**src/rtl/prbs_pkg.sv**
```systemverilog
// prbs_pkg: shared PRBS types, per-mode polynomial constants and helpers.
// Holds the polynomial mode enum, the checker lock states, the 31-bit LFSR
// state type and lookups for register length n, tap m and the n-bit mask.
package prbs_pkg;

    typedef enum logic [1:0] {PRBS7, PRBS15, PRBS23, PRBS31} prbs_mode_e;

    typedef enum logic {CHK_HUNT, CHK_LOCKED} chk_state_e;

    typedef logic [30:0] prbs_state_t;

    localparam int PRBS_N [4] = '{7, 15, 23, 31};
    localparam int PRBS_M [4] = '{6, 14, 18, 28};

    function automatic logic [4:0] prbs_hi(input prbs_mode_e m);
        return 5'(PRBS_N[m] - 1);
    endfunction

    function automatic logic [4:0] prbs_tap(input prbs_mode_e m);
        return 5'(PRBS_M[m] - 1);
    endfunction

    function automatic prbs_state_t prbs_mask(input prbs_mode_e m);
        return prbs_state_t'((32'd1 << PRBS_N[m]) - 32'd1);
    endfunction

endpackage

```
**src/rtl/prbs_step.sv**
```systemverilog
// prbs_step: combinational DATA_WIDTH-step Fibonacci LFSR advance.
// Ports: i_mode selects the polynomial, i_state is the current history
// (bit 0 most recent), i_use_rx shifts the received bits i_rx into the
// history instead of the predictions, o_state is the advanced history and
// o_word the predicted bits (MSB first in time).
module prbs_step
    import prbs_pkg::*;
#(
    parameter int DATA_WIDTH = 8
) (
    input  prbs_mode_e              i_mode,
    input  prbs_state_t             i_state,
    input  logic                    i_use_rx,
    input  logic [DATA_WIDTH-1:0]   i_rx,
    output prbs_state_t             o_state,
    output logic [DATA_WIDTH-1:0]   o_word
);

    logic [4:0]            hi;
    logic [4:0]            tap;
    prbs_state_t           s;
    logic [DATA_WIDTH-1:0] w;
    logic [DATA_WIDTH-1:0] r;
    logic                  b;

    assign hi  = prbs_hi(i_mode);
    assign tap = prbs_tap(i_mode);

    // The full 31-bit history shifts regardless of mode, so a mode change
    // keeps every past bit and simply reads different taps.
    always_comb begin
        s = i_state;
        w = '0;
        r = i_rx;
        b = 1'b0;
        for (int i = 0; i < DATA_WIDTH; i++) begin
            b = s[hi] ^ s[tap];
            w = (w << 1) | DATA_WIDTH'(b);
            s = {s[29:0], i_use_rx ? r[DATA_WIDTH-1] : b};
            r = r << 1;
        end
        o_state = s;
        o_word  = w;
    end

endmodule

```
**config.mk**
```make
export PLATFORM = ihp-sg13g2
export DESIGN_NAME = prbs_step
export DESIGN_NICKNAME = d
export VERILOG_FILES = /design/src/rtl/prbs_pkg.sv /design/src/rtl/prbs_step.sv
export SDC_FILE = /design/constraint.sdc
export NUM_CORES = 1
export LEC_CHECK = 0
export BUFFER_PORTS_ARGS = -buffer_cell sg13g2_buf_1
export CAP_MARGIN = 15
export CORE_AREA = 18 18 81 84
export DETAILED_ROUTE_END_ITERATION = 8
export DIE_AREA = 0 0 99 102
export MAX_ROUTING_LAYER = Metal4
export PLACE_DENSITY = 0.79
export SYNTH_ARGS = -nofsm -noshare
export SYNTH_HDL_FRONTEND = slang
export SYNTH_SLANG_ARGS = --single-unit
```
**constraint.sdc**
```tcl
create_clock -name vclk -period 1.9
set_input_delay 0.38 -clock vclk [all_inputs]
set_output_delay 0.38 -clock vclk [all_outputs]
set_load 0.02 [all_outputs]
```
==> summary.txt, run 1 <==
Yosys
  • Seq/Total Area, Yosys: 0%
  • Syn Nets: 116
  • Post-Syn Instances: 74
  • Synth warn: 0
  • Syn avg cell area: 17.83 um2
  • Synth Cell Area: 0.001319 mm2
  • Yosys cell types: 15

GRT
  • Tot GR Track Use: 7.070%
  • First-pass GRT wire length: 5767 um
  • Initial antenna violation count: 0
  • Largest net degree at the start of global routing: 9
  • Overflow after GRT: 0
  • Number of global-route vias before repair: 833

Power and ir drop
  • Highest-power group: combinational logic
  • Switching power: 133.0 uW
  • VDD IR max: 0.8500 mV
  • Internal power: 113.9 uW
  • Sequential power share: 0%
  • Sw frac: 53.82%
  • Leak: 0.1520 uW
  • Seq. pwr: 0 uW
  • Comb group: 247 uW
  • PD cells: 147.5 mW/mm2
  • Logic pwr share: 99.9%

Placement
  • GPL Wtd Cong: 0.7535
  • Post-DP HPWL: 3681 um
  • DP Area: 0.001666 mm2
  • IO Port Bufs: 81

Timing
  • Final hold violation count: 0
  • Final setup violation count: 0
  • Fmax achieved: 0.5533 GHz
  • RSZ-0062 raised after global routing: no
  • Max-fanout violation count: 0
  • Slew HR: 93.08%
  • Final slew viol count: 0
  • Final worst path period share: 95.13%
  • Setup TNS: 0 ns
  • Min Tclk post-route: 1.807 ns
  • Measured slew at the worst slew-check pin: 0.1736 ns

Setup path
  • Setup CP Type: in -> out
  • WP data arrival: 1.43 ns
  • CP endpoint kind: primary output
  • Critical Path RT: 1.52 ns
  • Critical Path Fanout Max: 6
  • CP startpoint kind: primary input

Hold path
  • HP Class: in -> out

Routing
  • DRC Markers: 0
  • Drt pass-1 iters: 2
  • Drt via density: 5.111
  • DR WL/cell: 28.89 um
  • Final wirelength: 3900 um
  • Drt initial violations: 33
  • Routed Antenna Nets: 0
  • Via count: 690

Final layout
  • Diode count: 0
  • Register area: 0 um2
  • Most common cell after layout, fill and taps aside: buf_1
  • Area grow syn2layout: 26.96%
  • Design area: 0.001675 mm2
  • Most frequent cells in the layout: 86 x buf_1, 17 x mux4_1, 7 x xor2_1, 6 x mux2_1
  • Nets@finish: 179
  • Post-layout util: 41.76%
  • Seq_cells: 0
  • Clk_buf instances: 0
  • Share of cells above drive strength 1: 2.963%

Floorplan
  • Die X-Extent: 99 um
  • Num ports: 81
  • Row Count: 17
  • Starting Density: 32.90%
  • Die extent in y: 102 um
  • Placeable Area: 0.004010 mm2
  • Die ar.: 0.01010 mm2
  • N_taps: 0

Job
  • Max-cap viol count: 0

Status
  • Status: completed

Clock tree
  • Post-CTS setup buffer count: 0
-- layout make-up --
cell class | count | area (um2)
Fill cell | 267 | 2335
Multi-Input combinational cell | 45 | 1009
Timing Repair Buffer | 90 | 665.9
-- power by group through the flow --
| stage | Sequential (uW) | Combinational, uW | Clock [uW] |
|---|---|---|---|
| 5_1_grt | 0 | 268 | 0 |
| 4_1_cts | 0 | 250 | 0 |
| 3_5_place_dp | 0 | 249 | 0 |
| 3_3_place_gp | 0 | 247 | 0 |
| 2_1_floorplan | 0 | 180 | 0 |
-- final timing paths --
check        start           to  slack, ns  cells after the start
max      i_mode[1]    o_word[1]       0.09                      7
min    i_state[19]  o_state[27]       0.94                      2
-- logic make-up after synthesis --
logic type / after synthesis / share of synthesized area [%]
xor gates and xnor gates: 10 / 11.00
and+or+nand+nor: 8 / 5.365
AOI/OAI and AO/OA: 4 / 2.751
muxes: 23 / 57.36
buffers and inverters: 29 / 23.52
-- cell usage after synthesis (all sizes together) --
cell | n | area (um2)
a21oi | 1 | 9.072
and2 | 1 | 9.072
nand2 | 2 | 14.52
nand2b | 3 | 27.22
mux2 | 6 | 108.9
mux4 | 17 | 647.7
o21ai | 3 | 27.22
xnor2 | 3 | 43.55
xor2 | 7 | 101.6
nand3b | 1 | 12.70
nor2 | 1 | 7.258
buf | 29 | 310.3
-- what timing repair did --
| action | CTS | global route |
|---|---|---|
| gates resized for setup | 0 | 3 |
| hold buffers | 0 | 0 |
| endpoints found under the setup margin | 0 | 5 |
-- critical path, cell delays in order --
cell and delay, ns:
buf_2 0.11, mux4_1 0.26, xor2_1 0.13, mux2_1 0.14, mux4_1 0.19, xor2_1 0.10
buf_1 0.12
-- per-stage QoR --
| stage | hold WS, ns | std cells | setup slack (ns) | total power (uW) |
|---|---|---|---|---|
| global placement | 0.9349 | 135 | 0.05324 | 246.9 |
| CTS | 0.9379 | 135 | 0.003719 | 249.6 |
| floorplan | 0.8514 | 74 | 0.0002481 | 179.7 |
| global route | 0.9524 | 135 | 0.01479 | 267.8 |
| finish | 0.9387 | 135 | 0.09251 | 247.1 |
| detailed placement | 0.9375 | 135 | 0.004350 | 249.2 |
-- metal layers --
metal / up-vias / GRT usage (%) / wire length (um)
Metal2: 292 / 11.71 / 1893
Metal5: - / - / 0
Metal4: 0 / 0.1410 / 15
Metal1: 396 / - / -
Metal3: 2 / 8.881 / 1990
No activity file was read; power rests on OpenSTA's default activity.
==> run 2, diff against run 1 <==
Settings changed: CORE_AREA 18 18 81 84 to 17 17 80 83, DIE_AREA 0 0 99 102 to 0 0 97 100, REMOVE_ABC_BUFFERS set to 1.
==> run 2 against run 1 <==
  * Sequential share of layout area stayed put
  * Worst setup slack worse by 0.0077 ns
  * Flip-flop and latch count did not move
  * Final area up 2.4%
  * Power is 4.1% higher
  * Cell count up 2.2%
  * Largest power group unchanged
==> summary.txt, run 2 (same netlist as run 1, synthesis figures left out) <==
Power and ir drop
  • Switching power: 138.2 uW
  • VDD IR max: 0.8876 mV
  • Highest-power group: combinational logic
  • Seq. pwr: 0 uW
  • Sequential power share: 0%
  • Comb group: 257 uW
  • PD cells: 150.0 mW/mm2
  • Leak: 0.1368 uW
  • Sw frac: 53.73%
  • Logic pwr share: 100.0%
  • Internal power: 118.9 uW

Final layout
  • Final cell count without fillers: 138
  • Area grow syn2layout: 29.99%
  • Fill cell count: 241
  • Seq_cells: 0
  • Diode count: 0
  • Most frequent cells in the layout: 87 x buf_1, 17 x mux4_1, 7 x xor2_1, 6 x mux2_1, 4 x buf_2
  • Nets@finish: 182
  • Design area: 0.001715 mm2
  • Register area: 0 um2
  • Post-layout util: 45.43%
  • Share of cells above drive strength 1: 4.348%
  • Most common cell after layout, fill and taps aside: buf_1
  • Clk_buf instances: 0

Setup path
  • Critical Path RT: 1.52 ns
  • Setup CP Type: in -> out
  • CP endpoint kind: primary output
  • CP endpoint: o_word[1]
  • CP startpoint kind: primary input
  • Largest stage delay on the critical path: 0.19 ns
  • WP data arrival: 1.44 ns
  • Stages on worst setup path: 8
  • Critical-path top delay cell: mux4_1
  • Crit path buf inv count: 3
  • Critical Path, Cell by Cell: buf_1 -> buf_8 -> mux4_1 -> xor2_1 -> mux2_1 -> mux4_1 -> xor2_1 -> buf_2
  • CP startpoint: i_mode[0]
  • Critical Path Fanout Max: 8
  • Family with the most delay on the worst path: multiplexers

Routing
  • DR WL/cell: 32.07 um
  • Drt via density: 5.507
  • Metal2 wire length: 2153 um
  • Metal4 routed WL: 36 um
  • Final wirelength: 4426 um
  • Routed Antenna Nets: 0
  • DRC Markers: 0
  • Drt initial violations: 48
  • Drt pass-1 iters: 2
  • Metal3 routed WL: 2236 um
  • Via count: 760

Timing
  • Measured slew at the worst slew-check pin: 0.1923 ns
  • Setup ws final: 0.08478 ns
  • Final setup violation count: 0
  • Max-fanout violation count: 0
  • Min Tclk post-route: 1.815 ns
  • Final worst path period share: 95.54%
  • Fmax achieved: 0.5509 GHz
  • Final slew viol count: 0
  • Slew HR: 92.33%
  • RSZ-0062 raised after global routing: no
  • Final hold violation count: 0

Placement
  • GPL Wtd Cong: 0.7939
  • Post-DP HPWL: 4070 um
  • Placed insts: 137
  • DP Area: 0.001678 mm2
  • Post-place setup slack: -0.04820 ns
  • IO Port Bufs: 81

Floorplan
  • N_taps: 0
  • Die ar.: 0.009700 mm2
  • Starting Density: 34.95%
  • Die extent in y: 100 um
  • Die X-Extent: 97 um
  • Num ports: 81
  • Placeable Area: 0.003774 mm2
  • Row Count: 16

Hold path
  • HP Class: in -> out
  • Hold depth: 2

GRT
  • First-pass GRT wire length: 6688 um
  • Largest net degree at the start of global routing: 9
  • Overflow after GRT: 0
  • Number of global-route vias before repair: 879
  • Initial antenna violation count: 0
  • Tot GR Track Use: 8.987%

Job
  • Max-cap viol count: 0

Clock tree
  • Hold buffer count at cts: 0

Status
  • Status: completed
[run 2: changes by cell type in the layout (fill, tap and decap cells not counted)]
cell	change
buf_1	+1
buf_8	+1
buf_2	+1
[run 2: area by class of cell]
type               instances  area [um2]  share of cell area [%]
multi-input cells         45        1009                   58.84
repair buffers            93       705.8                   41.16
[run 2: per-stage QoR]
stage               hold slack [ns]  power [uW]  setup TNS, ns
global placement             0.9340       246.9              0
finish                       0.9357       257.3              0
detailed placement           0.9356       253.5       -0.08568
CTS                          0.9363       254.6              0
floorplan                    0.7600       129.7              0
global route                 0.9413       277.4              0
[run 2: power groups by stage]
stage,Sequential [uW],Combinational [uW],Clock (uW)
after floorplan,0,130,0
after global placement,0,247,0
after detailed placement,0,254,0
after CTS,0,255,0
after global routing,0,277,0
[run 2: what timing repair did]
| item | in CTS | in global routing |
|---|---|---|
| pin swaps | 0 | 2 |
| setup buffers | 0 | 1 |
| gates resized for setup | 1 | 7 |
| endpoints found under the setup margin | 3 | 4 |
[run 2: per-layer routing]
layer	GRT usage, %	part of all wire, %
Metal2	16.09	49
Metal3	10.29	51
Metal5	-	0
Metal4	0.05328	0.81
[run 2: worst min-delay path by stage]
| stage | to | startpoint | slack (ns) |
|---|---|---|---|
| after floorplan | o_state[10] | i_state[2] | 0.76 |
| after global placement | o_state[27] | i_state[19] | 0.93 |
| after detailed placement | o_state[27] | i_state[19] | 0.94 |
| after CTS | o_state[27] | i_state[19] | 0.94 |
| after global routing | o_state[27] | i_state[19] | 0.94 |
| final | o_state[26] | i_state[18] | 0.94 |
==> run 3, diff against run 2 <==
Settings changed: REMOVE_ABC_BUFFERS 1 to not set.
==> run 3 against run 2 <==
  * Non-clock buffer count shrank 3
  * First-iteration DRC count decreased by 44%
  * Power fell by 2.5%
  * Combinational power is 2% lower
  * Wire length decreased by 4.1%
==> summary.txt, run 3 (same netlist as run 1, synthesis figures left out) <==
Final layout
  • Design area: 0.001673 mm2
  • Diode count: 0
  • Clk_buf instances: 0
  • Most frequent cells in the layout: 84 x buf_1, 17 x mux4_1, 7 x xor2_1, 6 x mux2_1, 6 x buf_2
  • Post-layout util: 44.33%
  • Nets@finish: 179
  • Register area: 0 um2
  • Share of cells above drive strength 1: 4.444%
  • Area grow syn2layout: 26.82%
  • Fill cell count: 245
  • Most common cell after layout, fill and taps aside: buf_1
  • Seq_cells: 0
  • Multi-input logic area: 0.001009 mm2

Floorplan
  • Placeable Area: 0.003774 mm2
  • N_taps: 0
  • Row Count: 16
  • Die X-Extent: 97 um
  • Die ar.: 0.009700 mm2
  • Num ports: 81
  • Starting Density: 34.95%
  • Die extent in y: 100 um

Timing
  • Measured slew at the worst slew-check pin: 0.1808 ns
  • Min Tclk post-route: 1.826 ns
  • Final hold violation count: 0
  • Slew HR: 92.79%
  • Final setup violation count: 0
  • Setup ws final: 0.07440 ns
  • Final worst path period share: 96.08%
  • Fmax achieved: 0.5478 GHz
  • Setup TNS: 0 ns
  • RSZ-0062 raised after global routing: no
  • Final slew viol count: 0
  • Max-fanout violation count: 0

Hold path
  • HP Class: in -> out
  • Hold Path Sink: o_state[27]
  • Hold depth: 2
  • Hold_sp: i_state[19]

Power and ir drop
  • Sw frac: 54.33%
  • Sequential power share: 0%
  • Logic pwr share: 100.0%
  • Internal power: 114.4 uW
  • VDD IR max: 0.7616 mV
  • Highest-power group: combinational logic
  • Tot Pwr: 250.9 uW
  • Leak: 0.1389 uW
  • Comb group: 251 uW
  • PD cells: 150.0 mW/mm2
  • Switching power: 136.3 uW
  • Seq. pwr: 0 uW

Setup path
  • Critical Path, Cell by Cell: buf_2 -> mux4_1 -> xor2_1 -> mux2_1 -> mux4_1 -> xor2_1 -> buf_1
  • CP endpoint kind: primary output
  • CP startpoint kind: primary input
  • Critical Path RT: 1.52 ns
  • Crit path buf inv count: 2
  • WP data arrival: 1.45 ns
  • Largest stage delay on the critical path: 0.26 ns
  • Setup CP Type: in -> out
  • Critical-path top delay cell: mux4_1
  • Critical Path Fanout Max: 4
  • Family with the most delay on the worst path: multiplexers

Job
  • Max-cap viol count: 0

Placement
  • GPL Wtd Cong: 0.7931
  • Post-DP HPWL: 3959 um
  • DP Area: 0.001666 mm2
  • IO Port Bufs: 81
  • Post-place setup slack: 0.01107 ns

GRT
  • First-pass GRT wire length: 6256 um
  • Initial antenna violation count: 0
  • Tot GR Track Use: 8.408%
  • Overflow after GRT: 0
  • Number of global-route vias before repair: 851
  • Largest net degree at the start of global routing: 8

Status
  • Status: completed

Routing
  • Routed Antenna Nets: 0
  • Final wirelength: 4244 um
  • DRC Markers: 0
  • Drt pass-1 iters: 4
  • Drt via density: 5.459
  • Drt initial violations: 27
  • DR WL/cell: 31.44 um
  • Via count: 737

Clock tree
  • Post-CTS setup buffer count: 0
-- run 3: timing repair --
action                                  CTS  global route
resized for setup                         0             4
endpoints found under the setup margin    0             8
hold buffers                              0             0
-- run 3: worst max-delay path by stage --
stage | cells past startpoint | from | to | slack, ns
4_1_cts | 7 | i_mode[1] | o_word[1] | 0.01
5_1_grt | 8 | i_mode[1] | o_state[0] | 0.009
3_5_place_dp | 7 | i_mode[1] | o_word[1] | 0.01
3_3_place_gp | 7 | i_mode[0] | o_state[0] | 0.06
6_report | 7 | i_mode[1] | o_word[1] | 0.07
2_1_floorplan | 6 | i_mode[1] | o_word[1] | 0.0002
-- run 3: cell type report --
type	count	share of cell area [%]
multi-input combinational	45	60.30
timing repair buffer	90	39.70
-- run 3: power by group through the flow --
| stage | clock network (uW) | registers (uW) | logic [uW] |
|---|---|---|---|
| 5_1_grt | 0 | 0 | 270 |
| 2_1_floorplan | 0 | 0 | 180 |
| 4_1_cts | 0 | 0 | 252 |
| 3_3_place_gp | 0 | 0 | 246 |
| 3_5_place_dp | 0 | 0 | 252 |
-- run 3: layer usage --
layer | up-vias | wire [um] | track usage [%]
Metal5 | - | 0 | -
Metal4 | 0 | 20 | 0
Metal3 | 6 | 1968 | 9.229
Metal2 | 335 | 2255 | 15.66
Metal1 | 396 | - | -
-- run 3: through the flow --
stage	std cells	hold slack (ns)
final	135	0.9291
after global routing	135	0.9399
after CTS	135	0.9332
after detailed placement	135	0.9328
after global placement	135	0.9339
after floorplan	74	0.8514
